[config.mk]
export PLATFORM = asap7
export DESIGN_NAME = puf_eval_ctrl
export DESIGN_NICKNAME = d
export VERILOG_FILES = /design/src/rtl/puf_pkg.sv /design/src/rtl/puf_sync2.sv /design/src/rtl/puf_eval_ctrl.sv
export SDC_FILE = /design/constraint.sdc
export NUM_CORES = 1
export LEC_CHECK = 0
export BUFFER_PORTS_ARGS = -buffer_cell BUFx4_ASAP7_75t_R
export CORE_ASPECT_RATIO = 0.6
export CORE_UTILIZATION = 52
export CORNER = TC
export DETAILED_ROUTE_END_ITERATION = 10
export PLACE_DENSITY_LB_ADDON = 0.3
export SYNTH_ARGS = -nofsm -noshare
export SYNTH_HDL_FRONTEND = slang
export SYNTH_SLANG_ARGS = --single-unit
export TNS_END_PERCENT = 100
[constraint.sdc]
# times in ps, capacitances in fF
create_clock -name clk -period 350 [get_ports clk]
set_input_delay 52.5 -clock clk [delete_from_list [all_inputs] [get_ports clk]]
set_output_delay 52.5 -clock clk [all_outputs]
set_load 1 [all_outputs]
[src/rtl/puf_pkg.sv]
// Shared types and helpers for the bistable-ring PUF evaluation sequencer.
package puf_pkg;

    typedef enum logic [2:0] {
        StIdle,
        StShift,
        StRst,
        StSettle,
        StSample,
        StDone
    } state_e;

    localparam logic [1:0] LEN_32  = 2'b00;
    localparam logic [1:0] LEN_64  = 2'b01;
    localparam logic [1:0] LEN_128 = 2'b10;

    // Encodings 10 and 11 both select the full 128-stage ring.
    function automatic int unsigned len_to_bits(input logic [1:0] len);
        case (len)
            LEN_32:  return 32;
            LEN_64:  return 64;
            default: return 128;
        endcase
    endfunction

endpackage

[src/rtl/puf_sync2.sv]
// Two-flop synchronizer for asynchronous single- or multi-bit level inputs.
module puf_sync2 #(
    parameter int unsigned WIDTH = 1
) (
    input  logic             clk,
    input  logic             reset,
    input  logic [WIDTH-1:0] d,
    output logic [WIDTH-1:0] q
);

    logic [WIDTH-1:0] meta_q;
    logic [WIDTH-1:0] sync_q;

    always_ff @(posedge clk) begin
        if (reset) begin
            meta_q <= '0;
            sync_q <= '0;
        end else begin
            meta_q <= d;
            sync_q <= meta_q;
        end
    end

    assign q = sync_q;

endmodule

[src/rtl/puf_eval_ctrl.sv]
// PUF evaluation sequencer: loads the challenge serially, runs VOTES ring
// evaluations and majority-votes the sampled responses.
module puf_eval_ctrl
    import puf_pkg::*;
#(
    parameter int unsigned CHAL_W        = 128,
    parameter int unsigned RESET_CYCLES  = 4,
    parameter int unsigned SETTLE_CYCLES = 64,
    parameter int unsigned VOTES         = 7,
    parameter int unsigned CNT_W         = $clog2(VOTES + 1)
) (
    input  logic              clk,
    input  logic              reset,
    input  logic              start,
    input  logic [CHAL_W-1:0] chal,
    input  logic [1:0]        length_in,
    output logic              busy,
    output logic              done,
    output logic              resp,
    output logic [CNT_W-1:0]  ones_cnt,
    output logic              puf_si,
    output logic              puf_rstn,
    output logic              puf_reset,
    output logic [1:0]        puf_length,
    input  logic              puf_out
);

    localparam int unsigned MAX_RS = (RESET_CYCLES > SETTLE_CYCLES) ? RESET_CYCLES
                                                                    : SETTLE_CYCLES;
    localparam int unsigned MAX_PH = (CHAL_W > MAX_RS) ? CHAL_W : MAX_RS;
    localparam int unsigned PH_W   = $clog2(MAX_PH + 1);
    localparam int unsigned IDX_W  = $clog2(CHAL_W);

    state_e              state_q, state_d;
    logic [CHAL_W-1:0]   chal_q, chal_d;
    logic [1:0]          len_q, len_d;
    logic [PH_W-1:0]     n_q, n_d;
    logic [PH_W-1:0]     cnt_q, cnt_d;
    logic [CNT_W-1:0]    vote_q, vote_d;
    logic [CNT_W-1:0]    ones_q, ones_d;
    logic                resp_q, resp_d;
    logic                rstn_q;
    logic                out_sync;
    logic [IDX_W-1:0]    shift_idx;

    puf_sync2 #(
        .WIDTH(1)
    ) u_out_sync (
        .clk  (clk),
        .reset(reset),
        .d    (puf_out),
        .q    (out_sync)
    );

    always_ff @(posedge clk) begin
        if (reset) begin
            state_q <= StIdle;
            chal_q  <= '0;
            len_q   <= '0;
            n_q     <= '0;
            cnt_q   <= '0;
            vote_q  <= '0;
            ones_q  <= '0;
            resp_q  <= 1'b0;
            rstn_q  <= 1'b0;
        end else begin
            state_q <= state_d;
            chal_q  <= chal_d;
            len_q   <= len_d;
            n_q     <= n_d;
            cnt_q   <= cnt_d;
            vote_q  <= vote_d;
            ones_q  <= ones_d;
            resp_q  <= resp_d;
            rstn_q  <= 1'b1;
        end
    end

    always_comb begin
        state_d = state_q;
        chal_d  = chal_q;
        len_d   = len_q;
        n_d     = n_q;
        cnt_d   = cnt_q;
        vote_d  = vote_q;
        ones_d  = ones_q;
        resp_d  = resp_q;
        unique case (state_q)
            StIdle: begin
                if (start) begin
                    chal_d  = chal;
                    len_d   = length_in;
                    n_d     = PH_W'(len_to_bits(length_in));
                    cnt_d   = '0;
                    vote_d  = '0;
                    ones_d  = '0;
                    resp_d  = 1'b0;
                    state_d = StShift;
                end
            end
            StShift: begin
                cnt_d = cnt_q + PH_W'(1);
                if (cnt_q == n_q - PH_W'(1)) begin
                    cnt_d   = '0;
                    state_d = StRst;
                end
            end
            StRst: begin
                cnt_d = cnt_q + PH_W'(1);
                if (cnt_q == PH_W'(RESET_CYCLES - 1)) begin
                    cnt_d   = '0;
                    state_d = StSettle;
                end
            end
            StSettle: begin
                cnt_d = cnt_q + PH_W'(1);
                if (cnt_q == PH_W'(SETTLE_CYCLES - 1)) begin
                    cnt_d   = '0;
                    state_d = StSample;
                end
            end
            StSample: begin
                ones_d = ones_q + CNT_W'(out_sync);
                vote_d = vote_q + CNT_W'(1);
                // The challenge stays loaded, so further votes restart at the ring reset.
                if (vote_d == CNT_W'(VOTES)) begin
                    resp_d  = (ones_d > CNT_W'(VOTES / 2));
                    state_d = StDone;
                end else begin
                    state_d = StRst;
                end
            end
            StDone: state_d = StIdle;
            default: state_d = StIdle;
        endcase
    end

    // MSB of the active slice goes out first.
    assign shift_idx = IDX_W'(n_q - PH_W'(1) - cnt_q);

    always_comb begin
        busy       = !reset && (state_q != StIdle);
        done       = !reset && (state_q == StDone);
        resp       = !reset && resp_q;
        ones_cnt   = reset ? '0 : ones_q;
        puf_si     = !reset && (state_q == StShift) && chal_q[shift_idx];
        puf_rstn   = !reset && rstn_q;
        puf_reset  = reset || !((state_q == StSettle) || (state_q == StSample));
        puf_length = reset ? 2'b00 : len_q;
    end

endmodule

==> results of run 1 <==
[where the power goes]
part	switching (mW)	internal (mW)
clock network	0.196	0.271
registers	0.0958	0.763
logic	0.399	0.497
total	0.691	1.53
[kinds of logic (layout without fill, tap and decap cells)]
kind of cell    Yosys count  count (layout)  synth area share [%]
simple gates            302             302                  24.4
flops                   153             153                  40.6
buf+inv                 144             325                  7.68
xor+xnor                  8               8                  1.17
compound gates          252             252                  26.1
[layout make-up]
type,instances,area (um2)
clock buffer,27,4.71
clock inverter,4,0.321
fill,1071,72.6
inverter,75,3.34
multi-input combinational,562,57.1
sequential,153,44.7
tap,82,2.39
timing repair buffer,219,22.4
[metal layers]
| layer | up-vias | wire, um | GRT usage [%] |
|---|---|---|---|
| M7 | - | 0 | 0 |
| M6 | 0 | 0 | 0 |
| M5 | 0 | 79 | 3.33 |
| M4 | 92 | 305 | 4.07 |
| M3 | 629 | 1010 | 17.1 |
| M2 | 4456 | 1080 | 28.9 |
| M1 | 3326 | - | - |
[sequential cells by signal, summed over array words and instances, names as in the netlist, 3 cells and up]
register,cells
cnt_q,8
state_q,3
n_q,3
chal_q,128
vote_q,3
ones_q,3
[timing repair]
action,in CTS,in global routing
setup buffers,2,7
hold endpoints to repair,1,14
hold buffers,1,14
cloned,1,0
pin swaps,5,3
setup endpoints to repair,10,57
gates resized for setup,12,6
[placed cells by master (no fill, tap or decap), drive strengths merged, types with 22 or more instances in the layout]
master,n
OR2,59
OR3,24
NOR2,22
BUF,246
OA211,187
NAND2,137
AND2,24
INV,79
AO21,33
DFFHQN,153
[worst paths after layout]
| check | start | to | slack, ps | cells after the start |
|---|---|---|---|---|
| max | cnt_q[0] | puf_si | -127 | 9 |
| min | chal[54] | chal_q[54] | 6 | 2 |
| max reg2reg | cnt_q[0] | cnt_q[4] | -27 | 9 |
| min reg2reg | u_out_sync.meta_q | u_out_sync.q | 51 | 1 |
[metrics by stage]
step / util [%] / cells / instance area [um2] / TNS (ps)
after floorplan: - / 859 / 110 / 0
after global placement: 61.3 / 1066 / 127 / -179
after detailed placement: 61.3 / 1066 / 127 / -181
after CTS: 64.1 / 1101 / 133 / -245
after global routing: 65.0 / 1122 / 135 / -356
final: 65.0 / 1122 / 135 / -508
==> impl_metrics.json, run 1 <==
{
  "yosysTopAreaCellShare_pct": 40.6,
  "dpl.hpwl_um": 1740,
  "slew-limit-headroom_pct": 3.23,
  "grt_overflow": 0,
  "drive_gt1_share_pct": 53.1,
  "gp_congestion": 0.611,
  "required_ps": 298,
  "p_leak_nw": 132,
  "nets": 1162,
  "grt_pass1_wl_um": 3800,
  "failed_checks": "setup timing",
  "fp.coreArea_um2": 207,
  "cp_top_family": "compound AO/OA/AOI/OAI gates",
  "peakVddDrop_mv": 6.13,
  "clk_pin_slew_ps": 16,
  "skew_ps": 5.19,
  "io_buffers": 144,
  "arrival_ps": 424,
  "synth_top_area_cell": "DFFHQNx1",
  "hold_path_class": "input pin to flip-flop",
  "critPathMaxFanout": 28,
  "postRouteAntennaNets": 0,
  "path_common_cell": "OA211x2",
  "fp.dieW_um": 20.8,
  "netlist_area_um2": 110,
  "clk_path_buf_depth": 2,
  "finalPower_mw": 2.22,
  "track_usage_pct": 10.8,
  "syn_to_final_growth_pct": 22.8,
  "hold_viol": 0,
  "crit_buf_inv": 2,
  "fin_crit_ps": 477,
  "die_y_um": 13.3,
  "route.detailed.wl_per_inst_um": 2.20,
  "start_kind": "flip-flop",
  "cap_violations": 0,
  "end_kind": "output pin",
  "die_area_um2": 275,
  "cts_buffers": 17,
  "worstSetupPathType": "flip-flop to output pin",
  "slowest_delay_ps": 78,
  "grt_max_degree": 126,
  "slew_viol_final": 0,
  "cts_tree": "done",
  "post-place-ws_ps": -44.6,
  "synth_nets": 993,
  "synth_flop_cell": "DFFHQNx1",
  "htree_levels": 4,
  "wl_um": 2470,
  "viasPerCell": 7.58,
  "antenna_cells": 0,
  "setup_ws_ps": -127,
  "yosys-top-cells-area": "DFFHQNx1 41%, OA211x2 20%, NAND2x1 11%",
  "setup_viol": 34,
  "holdWs_ps": 6.23,
  "drt_iter0_markers": 315,
  "slowest_stage": "DFFHQNx3",
  "yosysUniqueCellTypes": 30,
  "grt_pass1_vias": 7507,
  "firstDrtPassIters": 4,
  "ys_ff_latch": 153,
  "yosys_warnings": 1,
  "synth_async_sr_flop_share_pct": 0,
  "ys_seq_area_share_pct": 40.6,
  "fin_crit_sh_pct": 136,
  "outcome": "finished with violations",
  "fmax_ghz": 2.10,
  "worst_pin_slew_ps": 310,
  "synth_most_common_cell": "OA211x2",
  "root_buffer": "BUFx4",
  "pin_count": 145,
  "synth_commonest_cells": "187 x OA211x2, 153 x DFFHQNx1, 137 x NAND2x1",
  "drc": 0,
  "syn_avg_cell_area_um2": 0.128,
  "start_util_pct": 53.0,
  "clock_latency_ps": 85,
  "crit_chain": "BUFx12f -> NAND2x1 -> OA211x2 -> OR3x1 -> AO21x1 -> OA211x2 -> OA33x2 -> AO22x2 -> BUFx6f",
  "fp-row-count": 41,
  "synthCells": 859,
  "rsz0062_at_grt": "yes",
  "p_per_area_nw_per_um2": 16500,
  "cts.sinks": 153,
  "vias": 8503
}
Note: power is estimated with default switching activity, not from simulation.
==> run 2, diff against run 1 <==
ABC_AREA = 1   (was default)
==> run 2 against run 1 <==
The run still ends with setup timing unresolved. Maximum frequency is 13% higher. Wire length is 1.7% higher. Global-route usage is 0.069 points higher. Non-clock buffer count is 49 higher. Cell count is 4.6% higher. Sequential share of layout area is 2.0 points lower. Design area is 6.4% higher. Worst setup slack better by 53 ps.
==> impl_metrics.json, run 2 <==
{
  "ys_seq_area_share_pct": 39.1,
  "synth_flop_cell": "DFFHQNx1",
  "syn_to_final_growth_pct": 25.7,
  "regMostFlops": "chal_q",
  "fin_crit_sh_pct": 121,
  "crit_path_end": "puf_si",
  "arrival_ps": 371,
  "power.share.clock_pct": 22.3,
  "viasPerCell": 7.32,
  "post-place-ws_ps": 2.83,
  "clk_pin_slew_ps": 18,
  "worstSetupPathType": "flip-flop to output pin",
  "hold_viol": 0,
  "final_common_cell": "DFFHQNx1",
  "hold_path_depth": 2,
  "cts_tree": "done",
  "worst_pin_slew_ps": 198,
  "setup_ws_ps": -73.6,
  "cts_buffers": 17,
  "synth_nets": 993,
  "root_buffer": "BUFx4",
  "vias": 8590,
  "power_frac_comb_pct": 41.7,
  "start_util_pct": 52.9,
  "yosys-top-cells-area": "DFFHQNx1 39%, NAND2x1 11%, OA211x2 11%",
  "failed_checks": "setup timing",
  "firstDrtPassIters": 3,
  "slew_viol_final": 0,
  "peakVddDrop_mv": 6.84,
  "io_buffers": 144,
  "fp.dieW_um": 21.1,
  "critPathMaxFanout": 9,
  "nets": 1211,
  "yosysTopAreaCellShare_pct": 39.1,
  "r2r_setup_slack_ps": 38,
  "drive_gt1_share_pct": 48.7,
  "start_kind": "flip-flop",
  "finalPower_mw": 2.39,
  "cap_violations": 0,
  "hold_path_class": "input pin to flip-flop",
  "top_regs": "chal_q (128), cnt_q (8)",
  "antenna_cells": 0,
  "power.share.switching_pct": 35.1,
  "outcome": "finished with violations",
  "synthCells": 859,
  "rsz0062_at_grt": "yes",
  "route.detailed.wl_per_inst_um": 2.14,
  "die_area_um2": 285,
  "synth_async_sr_flop_share_pct": 0,
  "largest_register_ffs": 128,
  "postRouteAntennaNets": 0,
  "yosysUniqueCellTypes": 34,
  "grt_overflow": 0,
  "required_ps": 298,
  "yosys_warnings": 1,
  "slew-limit-headroom_pct": 38.3,
  "p_per_area_nw_per_um2": 16600,
  "synth_top_area_cell": "DFFHQNx1",
  "fillers": 1096,
  "pin_count": 145,
  "r2r-end": "cnt_q[6]",
  "ys_ff_latch": 153,
  "syn_avg_cell_area_um2": 0.133,
  "track_usage_pct": 10.8,
  "fmax_ghz": 2.36,
  "wl_m3_um": 1120,
  "regArea_um2": 44.6,
  "mostFrequentLayoutCells": "152 x DFFHQNx1, 144 x BUFx4, 143 x NAND2x1",
  "cts.sinks": 153,
  "grt_max_degree": 113,
  "clk_path_buf_depth": 2,
  "gp_congestion": 0.563,
  "crit_start": "cnt_q[1]",
  "grt_pass1_vias": 7861,
  "r2r-start": "cnt_q[3]",
  "dpl.hpwl_um": 1740,
  "top_layer": "M5",
  "synth_commonest_cells": "153 x DFFHQNx1, 144 x NAND2x1, 106 x OA211x2",
  "synth_most_common_cell": "DFFHQNx1",
  "die_y_um": 13.5,
  "grt_pass1_wl_um": 3940,
  "switching_power_mw": 0.838,
  "p_seq_share_pct": 35.9,
  "rr_worst_depth": 8,
  "fin_crit_ps": 424,
  "skew_ps": 5.63,
  "fp.coreArea_um2": 216,
  "wirelength_m2_um": 1070,
  "p_leak_nw": 135,
  "wl_um": 2520,
  "htree_levels": 4,
  "wl_m4_um": 243,
  "internal_power_mw": 1.55,
  "setup_viol": 1,
  "end_kind": "output pin",
  "drt_iter0_markers": 228,
  "multi_input_area_um2": 61.5,
  "netlist_area_um2": 114,
  "drc": 0,
  "clock_latency_ps": 86,
  "fp-row-count": 42
}
run 2: layer usage:
metal  global-route usage [%]  vias to the layer above
M7                          0                        -
M6                          0                        0
M5                       3.08                        0
M4                       3.81                      108
M3                       19.4                      499
M2                       26.8                     4599
M1                          -                     3384
run 2: worst min path at each step:
stage / startpoint / to / slack (ps)
detailed placement: u_out_sync.meta_q / u_out_sync.q / 49
CTS: length_in[0] / n_q[5] / 0.1
global route: chal[83] / chal_q[83] / 0.005
finish: chal[64] / chal_q[64] / 5
floorplan: u_out_sync.meta_q / u_out_sync.q / 49
global placement: u_out_sync.meta_q / u_out_sync.q / 50
run 2: stage by stage:
stage	std cells	hold WS [ps]	area, um2	utilization (%)	setup TNS [ps]
global placement	1052	49.7	129	59.9	0
CTS	1120	0.0995	140	64.6	-72.6
finish	1174	4.97	144	66.4	-73.6
detailed placement	1052	49.5	129	59.9	0
global route	1174	0.00484	144	66.4	-90.4
floorplan	859	48.9	114	-	0
run 2: cell type report:
type,count,area share (%)
multi-input cells,582,42.8
flip-flops and latches,153,31.1
repair buffers,268,18.2
clock buffers,24,3.54
inverters,55,1.85
well taps,84,1.71
clock inverters,8,0.833
run 2: worst max-delay path: stages (launching register included):
cell and delay [ps]:
DFFHQNx1 63, INVx2 25, BUFx6f 25, NAND2x2 16, BUFx6f 26, NOR2x1 15, NOR3x1 17, NOR2x1 16
AOI21x1 14, OAI21x1 13, OAI21x1 18, NOR2x2 15, BUFx6f 18
run 2: cells by family after synthesis:
logic type             Yosys count  synth area share (%)
AO/OA/AOI/OAI                  304                  30.5
flip-flops                     153                  39.1
buffers and inverters          124                  7.31
XOR/XNOR                        11                  1.54
AND/OR/NAND/NOR                267                  21.6
run 2: repair_timing:
action / in CTS / in global routing
hold endpoints to repair: 27 / 54
setup endpoints to repair: 1 / 2
resized for setup: 25 / 0
hold buffers: 27 / 52
cloned: 1 / 0
setup buffers: 8 / 2
pin swaps: 17 / 6
run 2: power groups by stage:
stage	clock [mW]	combinational, mW	sequential, mW
floorplan	0	0.826	0.860
finish	0.533	0.997	0.858
CTS	0.536	0.983	0.859
global route	0.554	1.05	0.865
global placement	0	0.934	0.876
detailed placement	0	0.939	0.874
==> run 3, diff against run 2 <==
SYNTH_HIERARCHICAL = 1   (was default)
SYNTH_MINIMUM_KEEP_SIZE = 0   (was default)
==> run 3 against run 2 <==
Die area rose by 0.52%. Worst setup slack got worse by 13 ps. Largest power group unchanged. The flow still finishes with violations (setup timing). Design area fell by 3.7%. Critical endpoint unchanged. Register-to-register slack got worse by 21 ps. Wire length rose by 0.40%. Non-clock buffer count fell by 51. Power fell by 3.4%. Clock-buffer cell count rose by 5.
==> impl_metrics.json, run 3 <==
{
  "outcome": "finished with violations",
  "failed_checks": "setup timing",
  "yosys-top-cells-area": "DFFHQNx1 39%, NAND2x1 11%, OA211x2 11%",
  "syn_avg_cell_area_um2": 0.133,
  "cts_tree": "done",
  "worstSetupPathType": "flip-flop to output pin",
  "slew_viol_final": 0,
  "final_area_um2": 138,
  "netlist_area_um2": 115,
  "synth_commonest_cells": "153 x DFFHQNx1, 140 x NAND2x1, 104 x OA211x2",
  "slowest_delay_ps": 77,
  "grt_max_degree": 109,
  "pin_count": 145,
  "wirelength_m2_um": 1120,
  "synthCells": 864,
  "cts.sinks": 153,
  "yosysTopAreaCellShare_pct": 38.8,
  "postRouteAntennaNets": 0,
  "slew-limit-headroom_pct": 36.3,
  "drive_gt1_share_pct": 45.3,
  "final_common_cell": "DFFHQNx1",
  "root_buffer": "BUFx4",
  "post-place-ws_ps": -12.5,
  "mostFrequentLayoutCells": "152 x DFFHQNx1, 145 x BUFx4, 140 x NAND2x1",
  "synth_most_common_cell": "DFFHQNx1",
  "grt_pass1_wl_um": 3930,
  "start_util_pct": 53.0,
  "grt_overflow": 0,
  "antenna_cells": 0,
  "fin_setup_tns_ps": -87.0,
  "synth_top_area_cell": "DFFHQNx1",
  "peakVddDrop_mv": 7.33,
  "yosys_warnings": 33,
  "fin_crit_ps": 437,
  "clk_path_buf_depth": 2,
  "drc": 0,
  "skew_ps": 4.70,
  "ys_ff_latch": 153,
  "syn_to_final_growth_pct": 20.3,
  "p_leak_nw": 127,
  "setup_viol": 1,
  "worst_pin_slew_ps": 204,
  "fp.dieW_um": 21.2,
  "wl_m3_um": 1030,
  "dpl.hpwl_um": 1840,
  "clk_pin_slew_ps": 16,
  "fp.coreArea_um2": 217,
  "ys_seq_area_share_pct": 38.8,
  "path_common_cell": "NOR2x1",
  "yosysUniqueCellTypes": 35,
  "firstDrtPassIters": 4,
  "viasPerCell": 7.51,
  "start_kind": "flip-flop",
  "htree_levels": 4,
  "gp_congestion": 0.579,
  "grt_pass1_vias": 7634,
  "wl_m4_um": 295,
  "required_ps": 298,
  "route.detailed.wl_per_inst_um": 2.24,
  "wl_um": 2530,
  "clock_latency_ps": 84,
  "rsz0062_at_grt": "yes",
  "top_regs": "chal_q (128), cnt_q (8)",
  "cp_top_family": "simple AND/OR/NAND/NOR gates",
  "die_y_um": 13.5,
  "io_buffers": 144,
  "setup_ws_ps": -87.0,
  "place_area_um2": 130,
  "cap_violations": 0,
  "fin_cells": 1128,
  "fp-row-count": 42,
  "largest_register_ffs": 128,
  "dp_cells": 1058,
  "hold_path_class": "input pin to flip-flop",
  "fin_crit_sh_pct": 125,
  "regMostFlops": "chal_q",
  "fmax_ghz": 2.29,
  "synth_flop_cell": "DFFHQNx1",
  "track_usage_pct": 10.9,
  "crit_chain": "BUFx16f -> AND2x2 -> AOI211x1 -> NOR3x1 -> OAI21x1 -> NOR2x1 -> NOR2x1 -> OAI21x1 -> NOR2x1 -> BUFx4",
  "crit_buf_inv": 2,
  "die_area_um2": 286,
  "cts_buffers": 17,
  "p_per_area_nw_per_um2": 16700,
  "synth_async_sr_flop_share_pct": 0,
  "synth_nets": 998,
  "nets": 1165,
  "hold_viol": 0,
  "end_kind": "output pin",
  "arrival_ps": 385,
  "vias": 8475,
  "drt_iter0_markers": 228,
  "slowest_stage": "DFFHQNx2",
  "critPathMaxFanout": 45
}
==> run 3: where the power goes <==
| group | leakage, nW | internal (mW) | switching [mW] |
|---|---|---|---|
| registers | 34.6 | 0.757 | 0.103 |
| logic | 85.1 | 0.456 | 0.509 |
| clock network | 7.43 | 0.285 | 0.198 |
| total | 127 | 1.50 | 0.809 |
==> run 3: per-layer routing <==
metal | GRT usage [%] | vias to the layer above | part of all wire (%)
M1 | - | 3291 | -
M7 | 0 | - | 0
M2 | 28.9 | 4561 | 44
M5 | 2.71 | 0 | 3.3
M4 | 4.09 | 94 | 12
M6 | 0 | 0 | 0
M3 | 17.9 | 529 | 41
==> run 3: path summary, 6_finish.rpt <==
kind / to / depth (start not counted) / startpoint / slack [ps]
setup / recovery: puf_si / 10 / cnt_q[0] / -87
hold reg to reg: u_out_sync/q / 1 / u_out_sync/meta_q / 54
hold / removal: chal_q[65] / 2 / chal[65] / 7
setup reg to reg: cnt_q[6] / 9 / cnt_q[0] / 18
==> run 3: stage by stage <==
| stage | total power, mW | hold WS, ps | util (%) |
|---|---|---|---|
| finish | 2.31 | 6.66 | 63.8 |
| detailed placement | 1.81 | 54.4 | 60.0 |
| global route | 2.38 | 0.463 | 63.8 |
| CTS | 2.31 | 0.889 | 63.7 |
| global placement | 1.81 | 53.7 | 60.0 |
| floorplan | 1.69 | 47.0 | - |
==> run 3: cell families (layout without fill, tap and decap cells) <==
group / count (synthesis) / after routing / synth area share [%]
buffers and inverters: 132 / 312 / 7.99
and+or+nand+nor: 254 / 254 / 20.5
AOI/OAI and AO/OA: 316 / 316 / 31.4
xor gates and xnor gates: 9 / 9 / 1.26
DFF: 153 / 153 / 38.8
==> run 3: final cells by class <==
| type | count | area, um2 |
|---|---|---|
| fill | 1115 | 78.5 |
| multi-input combinational | 579 | 61.1 |
| inverter | 63 | 3.05 |
| clock buffer | 29 | 4.99 |
| sequential | 153 | 44.6 |
| clock inverter | 3 | 0.248 |
| timing repair buffer | 217 | 21.8 |
| tap | 84 | 2.45 |
==> run 3: what timing repair did <==
action                     CTS  global route
hold buffers                33             1
gates cloned                 0             0
resized for setup            6             1
setup buffers                2             2
setup endpoints to repair    1             2
pin swaps                    1             0
hold endpoints to repair    32             1
